## config.mk

```make
export PLATFORM = ihp-sg13g2
export DESIGN_NAME = dot_product_unit
export DESIGN_NICKNAME = d
export VERILOG_FILES = /design/src/rtl/dot_product_unit.sv
export SDC_FILE = /design/constraint.sdc
export NUM_CORES = 1
export LEC_CHECK = 0
export BUFFER_PORTS_ARGS = -buffer_cell sg13g2_buf_1
export CORE_MARGIN = 18
export CORE_UTILIZATION = 50
export CTS_BUF_LIST = sg13g2_buf_8
export DETAILED_ROUTE_END_ITERATION = 10
export PLACE_DENSITY = 0.67
export SLEW_MARGIN = 20
export SYNTH_ARGS = -nofsm -noshare
export SYNTH_HDL_FRONTEND = slang
export SYNTH_SLANG_ARGS = --single-unit
```

## constraint.sdc

```tcl
create_clock -name clk -period 3.55 [get_ports clk]
set_clock_uncertainty 0.2 [all_clocks]
set_input_delay 0.355 -clock clk [delete_from_list [all_inputs] [get_ports clk]]
set_output_delay 0.355 -clock clk [all_outputs]
set_load 0.01 [all_outputs]
```

## src/rtl/dot_product_unit.sv

```systemverilog
// Streaming signed dot-product stage: one w/x pair per beat, one sum per row.
// Define DPU_SATURATE_EN for saturating adds with a sticky src_sat flag.
module dot_product_unit #(
  parameter int DATA_W = 8,
  parameter int ACC_W  = 32,
  parameter int CNT_W  = 16
) (
  input  logic                clk,
  input  logic                rst,
  input  logic                snk_vld,
  output logic                snk_rdy,
  input  logic [2*DATA_W-1:0] snk_data,
  input  logic                snk_last,
  output logic                src_vld,
  input  logic                src_rdy,
  output logic [ACC_W-1:0]    src_data,
  output logic [CNT_W-1:0]    src_cnt,
  output logic                src_sat,
  output logic                busy
);

  typedef enum logic {IDLE, ACCUM} state_t;

  state_t state;

  logic signed [DATA_W-1:0]   w;
  logic signed [DATA_W-1:0]   x;
  logic signed [2*DATA_W-1:0] prod;
  logic signed [ACC_W-1:0]    prod_ext;
  logic signed [ACC_W-1:0]    acc;
  logic signed [ACC_W-1:0]    base;
  logic signed [ACC_W-1:0]    sum_wrap;
  logic signed [ACC_W-1:0]    sum_next;
  logic [CNT_W-1:0]           cnt;
  logic [CNT_W-1:0]           cnt_next;
  logic                       first;
  logic                       accept;
  logic                       acc_load;
  logic                       res_load;

  assign w        = snk_data[DATA_W-1:0];
  assign x        = snk_data[2*DATA_W-1:DATA_W];
  assign prod     = w * x;
  assign prod_ext = ACC_W'(prod);

  assign snk_rdy  = !src_vld || src_rdy;
  assign accept   = snk_vld && snk_rdy;
  assign acc_load = accept && !snk_last;
  assign res_load = accept && snk_last;
  assign busy     = (state == ACCUM);
  assign first    = (state == IDLE);

  assign base     = first ? '0 : acc;
  assign sum_wrap = base + prod_ext;

  assign cnt_next = first ? CNT_W'(1)
                  : (&cnt) ? cnt
                  : cnt + 1'b1;

`ifdef DPU_SATURATE_EN
  localparam logic signed [ACC_W-1:0] SUM_MAX =
    {1'b0, {(ACC_W-1){1'b1}}};
  localparam logic signed [ACC_W-1:0] SUM_MIN =
    {1'b1, {(ACC_W-1){1'b0}}};

  logic ovf;
  logic sat_acc;
  logic sat_next;

  // Overflow only when both addends share a sign the sum lacks.
  assign ovf = (base[ACC_W-1] == prod_ext[ACC_W-1])
            && (sum_wrap[ACC_W-1] != base[ACC_W-1]);

  assign sum_next = !ovf ? sum_wrap
                  : base[ACC_W-1] ? SUM_MIN
                  : SUM_MAX;

  assign sat_next = (!first && sat_acc) || ovf;

  always_ff @(posedge clk) begin
    if (rst) begin
      sat_acc <= 1'b0;
      src_sat <= 1'b0;
    end else begin
      if (acc_load) sat_acc <= sat_next;
      if (res_load) src_sat <= sat_next;
    end
  end
`else
  assign sum_next = sum_wrap;
  assign src_sat  = 1'b0;
`endif

  always_ff @(posedge clk) begin
    if (rst) begin
      state    <= IDLE;
      acc      <= '0;
      cnt      <= '0;
      src_vld  <= 1'b0;
      src_data <= '0;
      src_cnt  <= '0;
    end else begin
      // A new result overrides the clear so accept+load has no bubble.
      if (res_load) begin
        src_vld  <= 1'b1;
        src_data <= sum_next;
        src_cnt  <= cnt_next;
        state    <= IDLE;
      end else if (src_vld && src_rdy) begin
        src_vld  <= 1'b0;
      end
      if (acc_load) begin
        acc   <= sum_next;
        cnt   <= cnt_next;
        state <= ACCUM;
      end
    end
  end

endmodule

```

# Word level (Yosys, flattened, before mapping)
# Cells that the tools add are included.
# classes
n_addsub	2
mul	1
div_mod_pow	0
n_lt_le_gt_ge	0
eq_ne	0
shift	0
mux	7
bitwise_logic	0
n_reduce_logical	10
# ops
op	count
$add 32x16->32	1
$mux 16	2
$mux 32	1
$add 16x1->16 const B	1
$mul 8x8->16	1
$reduce_and 16->1	1
$logic_and 1x1->1	4
$mux 1	4
$reduce_bool 2->1	2
$logic_not 1->1	2
$logic_or 1x1->1	1
# word_totals
register_bits	98
latch_bits	0
ram_bits	0
mem_bits_ro	0
input_bits	21
output_inout_bits	52
elab_cells	26
memories	0

# Logic depth before layout (Yosys ltp)
# Gate-level depths: netlist of run 1.
# logic_depth
depth_word	6
depth_mapped	25
mapped_depth_nobuf	16

# Least setup slack after synthesis of run 1
# Ideal clock, no wire load.
# synth_path
path_type	input to register
startpoint	input port snk_data[13]
endpoint	register acc[15]
setup_time_ps	121
t_arrival_ps	2894
required_ps	3229
setup_slack_ps	335
cell_stages	22
n_path_buf	6
path_cell_list	buf_4 > buf_8 > buf_4 > nand3b_1 > a21oi_1 > nor4_1 > xor2_1 > xnor2_1 > mux2_1 > a21o_1 > buf_1 > nand2_1 > nand2_1 > o21ai_1 > and4_1 > buf_1 > a221oi_1 > buf_4 > a221oi_1 > a221oi_1 > and3_1 > or3_1
# synth_between
elab_chain_cells	2
# synth_rtl
element	line	rtl
from (decl)	12	input logic [2*DATA_W-1:0] snk_data,
$mul 8x8->16	43	assign prod = w * x;
$add 32x16->32	54	assign sum_wrap = base + prod_ext;
to (signal assigned)	113	acc <= sum_next;
to (decl)	30	logic signed [ACC_W-1:0] acc;
# Every way passes these cells.
# A chain may end at the register's enable or synchronous reset.

# Worst setup path in the final report of run 1
# layout_path
startpoint	input port snk_data[8]
endpoint	register src_data[31]
# layout_between
elab_chain_cells	2
# layout_rtl
element	line	rtl
$mul 8x8->16	43	
$add 32x16->32	54	
to (signal assigned)	106	src_data <= sum_next;
to (decl)	16	output logic [ACC_W-1:0] src_data,
# Every way passes these cells.

==> metrics.yaml, run 1 <==
worst_ep_arrival_time_ns: 3.29
total_leakage_power_nw: 1390
grt_usage_pct: 10.4
synth_common_cells: "235 x o21ai_1, 234 x nand2_1, 169 x a21oi_1"
critical_path.cell_chain: "buf_2 > o21ai_1 > buf_2 > buf_1 > buf_2 > buf_1 > a21oi_1 > nor3_1 > or3_1 > and2_1 > xnor2_1 > mux2_1 > a21o_1 > a21o_1 > nand2b_1 > nor4_2 > o21ai_1 > nor3_1 > a21oi_2 > or4_1 > nand3_1"
placement.setup.worst_slack_ns: -0.361
postSynthRegisterBits: 98
nFillCells: 2863
routedWlPerCell_um: 22.6
tapCellCount: 0
finalNetCount: 2320
avgViaCountPerCell: 6.16
metal2_length_um: 27900
worst_r2r_startpoint: "busy"
sequential_cell_area_um2: 4800
timing.max_slew.rel_slack_pct: 88.4
power.ir.vdd_worst_mv: 9.38
crit_fanout: 8
ant_nets: 0
fmax_achieved_ghz: 0.297
worst_ep_required_time_ns: 3.46
drc: 0
power.share.switching_pct: 39.0
power.share.clock_pct: 12.2
failing_checks: "fanout limit"
crit_path_top_delay_cell: "mux2_1"
htreeDepth: 4
route.metal4.wl_um: 2690
timing.hold.worst.class: "register to register"
synth_area_per_cell_um2: 11.9
maximum_number_of_pins_on_one_net_before_global_route_repair: 17
clkSlewWorstSetupHoldPaths_ns: 0.03
routabilityCongestion: 0.499
power_per_cell_area_nw_per_um2: 207
timing.critical_path.to_type: "register"
io_port_bufs: 71
grtUsagemetal2_pct: 26.9
numCtsBuffers: 17
worstSetupStartpoint: "snk_data[8]"
fraction_of_layout_cells_with_a_size_suffix_above_1_pct: 5.02
cts_sinks: 98
reg2reg_slack_ns: 0.22
die-width_um: 254
slew_worst_pin_ns: 0.291
final-setup-viol-count: 0
ys_types: 36
n_antenna_cell: 0
later_pin_clock_latency_in_the_skew_report_ns: 0.24
dieArea_um2: 64700
number_of_global_route_vias_before_repair: 13500
initial_core_utilization_pct: 50.7
postLayoutCoreUtil_pct: 55.4
netlist.top_cell.by_area: "dfrbpq_1"
fp.coreArea_um2: 47000
run_status: "finished with violations"
clock_tree_from_tritoncts: "done"
iteration_0_drc_markers: 937
yosysWarningCount: 1
grtUsagemetal4_pct: 0.342
final_max_slew_viol_count: 0
final_critical_path_setup_slack_ns: 0.179
final-instance-count-excl-fill: 2311
multi_input_area_um2: 16300
synth-main-ff-cell: "dfrbpq_1"
grt_first_pass_wirelength_um: 83000
flow.area_growth_from_synthesis_pct: 9.16
routed-wl-metal3_um: 21600
timing.final.hold_violations: 0
place_inst: 2241
netlist_area_um2: 23800
post-synth-top-count-cell: "o21ai_1"
synth.top_cells.by_area: "dfrbpq_1 20%, xnor2_1 9.7%, o21ai_1 8.9%"
cellInternalPower_mw: 3.28
share_of_the_synthesized_area_in_the_top_cell_type_pct: 20.2
hpwlAfterDp_um: 43700
post_layout_total_power_mw: 5.38
pins_over_their_fanout_limit: 1
grt_overflow: 0
period_share_pct: 94.9
seq_power_share_pct: 33.8
p_switching_mw: 2.10
detail_route.first_pass.iterations: 7
min-delay-start: "src_data[23]"
max_stage_delay_ns: 0.22
die_height_um: 254
synthesis.instances: 2006
final.setup.tns_ns: 0
period_needed_ns: 3.37
cts.path.max_buffers: 2
power.share.combinational_pct: 54.1
crit_path_start_kind: "primary input"
cts_root_buf: "buf_8"
timing.setup.critical_path_class: "primary input to register"
worst_path_most_repeated_cell: "buf_2"
ys_seq_area_share_pct: 20.2
use_metal3_pct: 15.6
grt_busiest_layer: "Metal2"
antenna_violations_before_repair: 0
num_io_pins: 73
total_routed_length_um: 52200
max_cap_viol_count: 0
placement_rows: 57
detailroute.via_count: 14200
==> timing repair <==
item | in CTS | in global routing
setup buffers | 2 | 37
pin swaps | 2 | 44
hold buffers | 0 | 0
resized for setup | 2 | 33
setup endpoints to repair | 13 | 36
cloned | 0 | 0
==> cells in the final DEF, fill, tap and decap left out, types with 15 or more instances in the layout <==
| cell type | synthesis | final |
|---|---|---|
| nor3_1 | 57 | 54 |
| nand4_1 | 37 | 37 |
| a22oi_1 | 57 | 57 |
| xor2_1 | 61 | 61 |
| inv_1 | 52 | 65 |
| and2_1 | 59 | 58 |
| or2_1 | 35 | 35 |
| nor2b_1 | 21 | 21 |
| xnor2_1 | 159 | 159 |
| o21ai_1 | 235 | 235 |
| buf_8 | 21 | 29 |
| and3_1 | 20 | 20 |
| buf_2 | 46 | 52 |
| a21o_1 | 52 | 52 |
| buf_1 | 166 | 363 |
| a221oi_1 | 38 | 38 |
| mux2_1 | 27 | 27 |
| nand3_1 | 75 | 75 |
| a21oi_1 | 169 | 166 |
| nand2_1 | 234 | 228 |
| nand2b_1 | 36 | 36 |
| dfrbpq_1 | 98 | 98 |
| nor2_1 | 152 | 151 |
| tiehi | 1 | 98 |
| nand3b_1 | 15 | 15 |
| or3_1 | 20 | 20 |
==> worst max-delay path, delay by kind of cell <==
kind | cells | cell delay (ns)
simple gates | 8 | 1.19
compound gates | 6 | 0.71
buf+inv | 5 | 0.67
mux | 1 | 0.22
xor+xnor | 1 | 0.16
==> cell families (layout without fill, tap and decap cells) <==
family                    count (synthesis)  count (layout)  synth area share, %
AOI/OAI and AO/OA                       556             556                 23.4
muxes                                    27              27                 2.06
other                                     2              99               0.0609
xor gates and xnor gates                220             220                 13.4
DFF                                      98              98                 20.2
buffers and inverters                   307             515                 11.9
and+or+nand+nor                         796             796                 29.0
==> power by group through the flow <==
stage,Combinational (mW),Sequential (mW),Clock (mW)
6_report,2.91,1.82,0.655
3_3_place_gp,2.70,1.83,0
5_1_grt,3.22,1.83,0.705
4_1_cts,2.79,1.82,0.667
3_5_place_dp,2.77,1.83,0
2_1_floorplan,2.15,1.76,0
==> stage by stage <==
stage	hold WS (ns)	instance area, um2
6_report	0.0773	26000
5_1_grt	0.0998	26000
2_1_floorplan	0.0795	24500
3_5_place_dp	0.0737	25100
4_1_cts	0.0830	25600
3_3_place_gp	0.0708	25100
==> sequential cells by signal (all words and copies together), names as in the netlist <==
signal and count:
cnt 16, src_vld 1, src_data 32, src_cnt 16, busy 1, acc 32
==> layer usage <==
layer | vias to the layer above | part of all wire (%)
Metal2 | 6399 | 53
Metal3 | 456 | 41
Metal1 | 7386 | -
Metal4 | 2 | 5.2
Metal5 | - | 0.090
==> path summary, 6_finish.rpt <==
check | to | cells after the start
worst max-delay path | src_data[31] | 21
worst max register to register | acc[15] | 19
worst min register to register | src_data[23] | 2
worst min-delay path | src_data[23] | 2
==> area by class of cell <==
type,instances,share of cell area [%]
multi-input combinational,1599,62.5
clock inverter,14,0.293
clock buffer,17,1.54
sequential,98,18.5
timing repair buffer,432,13.3
inverter,52,1.10
tie,99,2.76
(Power assumes the default switching activity.)
==> inputs of run 2 (changes only) <==
--- a/config.mk
+++ b/config.mk
@@ -6,7 +6,6 @@
 export NUM_CORES = 1
 export LEC_CHECK = 0
 export BUFFER_PORTS_ARGS = -buffer_cell sg13g2_buf_1
-export CORE_MARGIN = 18
 export CORE_UTILIZATION = 50
 export CTS_BUF_LIST = sg13g2_buf_8
 export DETAILED_ROUTE_END_ITERATION = 10
==> run 2 against run 1 <==
The flow still finishes with violations (fanout limit). Final cell count grew 3.5%. Combinational power is 3% higher. Critical endpoint is now src_data[27]. Utilization up 1.4 points. Worst setup slack better by 0.012 ns. Sequential share of layout area decreased by 0.46 points.
==> metrics.yaml, run 2 (synthesis gave the netlist of run 1 again) <==
avgViaCountPerCell: 6.07
timing.final.hold_violations: 0
mostFrequentLayoutCells: "425 x buf_1, 235 x o21ai_1, 226 x nand2_1"
power.share.combinational_pct: 54.8
grtUsagemetal4_pct: 0.459
largestRegisters: "acc: 32 flops, src_data: 32 flops"
fp.coreArea_um2: 47000
min-delay-start: "src_data[28]"
nFillCells: 2837
failing_checks: "fanout limit"
detail_route.first_pass.iterations: 5
most_common_cell_after_layout_fill_and_taps_aside: "buf_1"
detailroute.via_count: 14500
postLayoutCoreUtil_pct: 56.8
timing.setup.critical_path_class: "primary input to register"
power.share.clock_pct: 12.0
pins_over_their_fanout_limit: 1
io_port_bufs: 71
final_critical_path_setup_slack_ns: 0.191
dieArea_um2: 64200
timing.max_slew.rel_slack_pct: 86.7
n_antenna_cell: 0
clock_tree_from_tritoncts: "done"
later_pin_clock_latency_in_the_skew_report_ns: 0.23
htreeDepth: 4
die_height_um: 253
fraction_of_layout_cells_with_a_size_suffix_above_1_pct: 5.89
reg2reg_slack_ns: 0.23
grt_overflow: 0
run_status: "finished with violations"
total_routed_length_um: 52700
cts.path.max_buffers: 2
placement.setup.worst_slack_ns: -0.224
die-width_um: 253
grtUsagemetal2_pct: 27.2
p_switching_mw: 2.13
power.ir.vdd_worst_mv: 18.7
reg2reg_depth: 20
numCtsBuffers: 17
worst_hold_path.num_cells: 2
reg2reg_to: "acc[28]"
clkSlewWorstSetupHoldPaths_ns: 0.03
total_leakage_power_nw: 1360
cts_root_buf: "buf_8"
use_metal3_pct: 15.4
period_share_pct: 94.6
worst_ep_arrival_time_ns: 3.26
crit_fanout: 8
number_of_global_route_vias_before_repair: 13700
crit_path_start_kind: "primary input"
antenna_violations_before_repair: 0
ant_nets: 0
tapCellCount: 0
max_cap_viol_count: 0
finalNetCount: 2401
grt_busiest_layer: "Metal2"
whs_endpoint: "src_data[28]"
flow.area_growth_from_synthesis_pct: 11.9
maximum_number_of_pins_on_one_net_before_global_route_repair: 17
power.share.switching_pct: 38.9
power_per_cell_area_nw_per_um2: 205
grt_first_pass_wirelength_um: 83200
num_io_pins: 73
initial_core_utilization_pct: 50.7
grt_usage_pct: 10.4
cts_sinks: 98
seq_power_share_pct: 33.2
slew_worst_pin_ns: 0.334
timing.hold.worst.class: "register to register"
timing.critical_path.to_type: "register"
placement_rows: 57
routedWlPerCell_um: 22.0
worst_ep_required_time_ns: 3.45
final_max_slew_viol_count: 0
drc: 0
fmax_achieved_ghz: 0.298
final-setup-viol-count: 0
iteration_0_drc_markers: 1067
cellInternalPower_mw: 3.34
period_needed_ns: 3.36
hpwlAfterDp_um: 44100
worst_r2r_startpoint: "busy"
routabilityCongestion: 0.520
## run 2: cell count changes in the layout (fill, tap and decap cells not counted), moves of 2 or more
cell / previous run / this run
a21oi_2: 8 / 11
a21oi_1: 166 / 163
buf_4: 5 / 8
nand2_2: 10 / 12
buf_2: 52 / 68
nand2_1: 228 / 226
buf_1: 363 / 425
## run 2: worst max path at each step
stage	from	depth (start not counted)	end
2_1_floorplan	snk_data[13]	22	acc[15]
6_report	snk_data[9]	24	src_data[27]
3_5_place_dp	snk_data[7]	21	acc[28]
3_3_place_gp	snk_data[9]	19	src_data[31]
4_1_cts	busy	21	acc[31]
5_1_grt	snk_data[11]	25	src_data[27]
## run 2: repair_timing
item | in CTS | in global routing
hold buffers | 0 | 0
setup buffers | 0 | 36
setup endpoints to repair | 0 | 35
gates resized for setup | 0 | 38
## run 2: cell type report
| type | instances | area [um2] | share of cell area, % |
|---|---|---|---|
| Sequential cell | 98 | 4800 | 18.0 |
| Clock buffer | 17 | 401 | 1.50 |
| Timing Repair Buffer | 513 | 4100 | 15.4 |
| Tie cell | 99 | 719 | 2.69 |
| Multi-Input combinational cell | 1599 | 16300 | 61.1 |
| Clock inverter | 14 | 76.2 | 0.286 |
| Inverter | 52 | 285 | 1.07 |
## run 2: worst max-delay path: stages
cell and delay (ns):
buf_2 0.11, nand2_2 0.13, buf_1 0.19, buf_1 0.18
buf_1 0.11, a21oi_1 0.12, nor3_2 0.06, or3_1 0.17
buf_1 0.09, a21oi_1 0.12, mux2_1 0.19, xor2_1 0.11
xnor2_1 0.17, or4_1 0.23, a21oi_1 0.11, or3_1 0.14
buf_1 0.10, nor2b_1 0.04, o21ai_1 0.04, buf_2 0.12
buf_1 0.08, nand2b_1 0.06, xnor2_1 0.12, o21ai_1 0.10
## run 2: metrics by stage
| stage | cells | TNS (ns) | total power, mW | area [um2] | hold slack [ns] |
|---|---|---|---|---|---|
| finish | 2392 | 0 | 5.47 | 26700 | 0.0802 |
| global route | 2392 | -0.161 | 5.85 | 26700 | 0.0988 |
| CTS | 2356 | 0 | 5.37 | 26200 | 0.0850 |
| detailed placement | 2325 | -2.58 | 4.71 | 25700 | 0.0760 |
| global placement | 2325 | -1.57 | 4.63 | 25700 | 0.0710 |
| floorplan | 2103 | 0 | 3.91 | 24500 | 0.0795 |
## run 2: power by group through the flow
| stage | clock, mW | sequential [mW] | combinational [mW] |
|---|---|---|---|
| 3_3_place_gp | 0 | 1.83 | 2.80 |
| 6_report | 0.657 | 1.81 | 2.99 |
| 3_5_place_dp | 0 | 1.83 | 2.88 |
| 2_1_floorplan | 0 | 1.76 | 2.15 |
| 4_1_cts | 0.671 | 1.81 | 2.89 |
| 5_1_grt | 0.712 | 1.83 | 3.31 |
## run 2: layer usage
| layer | vias to the layer above | wire, um |
|---|---|---|
| Metal5 | - | 37 |
| Metal4 | 5 | 3050 |
| Metal3 | 472 | 21700 |
| Metal2 | 6497 | 27900 |
| Metal1 | 7542 | - |
==> inputs of run 3 (changes only) <==
--- a/config.mk
+++ b/config.mk
@@ -10,6 +10,7 @@
 export CTS_BUF_LIST = sg13g2_buf_8
 export DETAILED_ROUTE_END_ITERATION = 10
 export PLACE_DENSITY = 0.67
+export SETUP_SLACK_MARGIN = 0.3
 export SLEW_MARGIN = 20
 export SYNTH_ARGS = -nofsm -noshare
 export SYNTH_HDL_FRONTEND = slang
==> run 3 against run 2 <==
Global-route usage grew 0.19 points. Register-to-register slack gained 0.08 ns. Critical path depth grew 1. Die area is the same. The run still ends with fanout limit unresolved. Critical path type unchanged. Wire length grew 4.1%.
==> metrics.yaml, run 3 (synthesis gave the netlist of run 1 again) <==
run_status: "finished with violations"
failing_checks: "fanout limit"
cts_sinks: 98
drc: 0
tapCellCount: 0
worst_ep_arrival_time_ns: 3.21
grt_overflow: 0
fraction_of_layout_cells_with_a_size_suffix_above_1_pct: 9.51
total_routed_length_um: 54800
final-setup-viol-count: 0
worst_path_most_repeated_cell: "buf_1"
dieArea_um2: 64200
slew_worst_pin_ns: 0.364
htreeDepth: 4
power.share.clock_pct: 11.3
crit_path_top_delay_cell: "and4_2"
die_height_um: 253
later_pin_clock_latency_in_the_skew_report_ns: 0.23
io_port_bufs: 71
place_inst: 2325
number_of_global_route_vias_before_repair: 13900
worst_r2r_startpoint: "acc[12]"
timing.final.hold_violations: 0
max_cap_viol_count: 0
iteration_0_drc_markers: 1085
detail_route.first_pass.iterations: 5
cts.path.max_buffers: 2
timing.setup.critical_path_class: "primary input to register"
timing.max_slew.rel_slack_pct: 85.5
hpwlAfterDp_um: 44100
reg2reg_to: "src_data[30]"
final-instance-count-excl-fill: 2503
n_antenna_cell: 0
die-width_um: 253
flow.area_growth_from_synthesis_pct: 18.4
seq_power_share_pct: 31.3
routabilityCongestion: 0.520
final_max_slew_viol_count: 0
clkSlewWorstSetupHoldPaths_ns: 0.03
initial_core_utilization_pct: 50.7
timing.hold.worst.class: "register to register"
routedWlPerCell_um: 21.9
grt_first_pass_wirelength_um: 84800
p_switching_mw: 2.24
nFillCells: 2749
reg2reg_slack_ns: 0.31
max_stage_delay_ns: 0.23
period_needed_ns: 3.31
worstSetupStartpoint: "snk_data[9]"
mostFrequentLayoutCells: "484 x buf_1, 235 x o21ai_1, 219 x nand2_1"
power.share.switching_pct: 38.8
finalNetCount: 2512
multi_input_area_um2: 16500
clock_tree_from_tritoncts: "done"
detailroute.via_count: 15100
crit_path_start_kind: "primary input"
ant_nets: 0
worst_ep_required_time_ns: 3.45
reg2reg_depth: 23
power_per_cell_area_nw_per_um2: 205
antenna_violations_before_repair: 0
endpoint: "src_data[30]"
numCtsBuffers: 17
power.ir.vdd_worst_mv: 11.5
rsz0062_at_grt: "yes"
most_common_cell_after_layout_fill_and_taps_aside: "buf_1"
cellInternalPower_mw: 3.55
largestRegisters: "acc: 32 flops, src_data: 32 flops"
post_layout_total_power_mw: 5.79
num_io_pins: 73
period_share_pct: 93.3
avgViaCountPerCell: 6.03
grt_usage_pct: 10.6
fmax_achieved_ghz: 0.302
fp.coreArea_um2: 47000
sequential_cell_area_um2: 4800
maximum_number_of_pins_on_one_net_before_global_route_repair: 17
power.share.combinational_pct: 57.3
total_leakage_power_nw: 1290
crit_fanout: 7
placement_rows: 57
cts_root_buf: "buf_8"
timing.critical_path.to_type: "register"
cts_hold_repair.buffers: 0
pins_over_their_fanout_limit: 1
## run 3: cell types whose count changed in the layout (fill, tap and decap cells not counted), sizes merged
cell,before,now
buf,530,641
## run 3: timing repair
| action | CTS | global route |
|---|---|---|
| pin swaps | 36 | 162 |
| hold endpoints to repair | 0 | 0 |
| resized for setup | 41 | 131 |
| setup buffers | 53 | 94 |
| endpoints found under the setup margin | 35 | 42 |
## run 3: power groups by stage
| stage | Combinational (mW) | Clock (mW) | Sequential, mW |
|---|---|---|---|
| finish | 3.32 | 0.656 | 1.81 |
| global placement | 2.80 | 0 | 1.83 |
| CTS | 2.99 | 0.671 | 1.82 |
| global route | 3.64 | 0.712 | 1.83 |
| floorplan | 2.15 | 0 | 1.76 |
| detailed placement | 2.88 | 0 | 1.83 |
## run 3: cell type report
class,count,share of cell area (%)
Inverter,52,1.02
Timing Repair Buffer,624,19.2
Multi-Input combinational cell,1599,58.5
Tie cell,99,2.55
Clock inverter,14,0.270
Sequential cell,98,17.0
Clock buffer,17,1.42
## run 3: worst max-delay path, delay by kind of cell
family                    cells  cell delay, ns
buffers and inverters         9            0.88
and+or+nand+nor               6            0.72
xor gates and xnor gates      1            0.16
AOI/OAI and AO/OA             9            1.08
## run 3: worst min path at each step
stage                 start            to  slack (ns)  depth (start not counted)
2_1_floorplan       cnt[14]       cnt[14]        0.08                          2
3_3_place_gp    src_data[0]   src_data[0]        0.07                          2
3_5_place_dp   src_data[28]  src_data[28]        0.08                          2
4_1_cts        src_data[24]  src_data[24]        0.08                          2
5_1_grt        src_data[19]  src_data[19]         0.1                          2
6_report       src_data[28]  src_data[28]        0.08                          2
## run 3: per-stage QoR
step	utilization (%)	hold slack (ns)	setup WS, ns	instance area (um2)	TNS (ns)
2_1_floorplan	-	0.0795	0.335	24500	0
3_3_place_gp	54.8	0.0710	-0.174	25700	-1.57
3_5_place_dp	54.8	0.0760	-0.224	25700	-2.58
4_1_cts	57.1	0.0850	0.295	26800	0
5_1_grt	60.1	0.0988	0.0303	28200	0
6_report	60.1	0.0795	0.237	28200	0
## run 3: metal layers
layer,wire length [um],global-route usage (%),up-vias
Metal3,22200,15.6,556
Metal1,-,-,7761
Metal2,29000,28.1,6760
Metal4,3650,0.324,9
Metal5,60,0,-
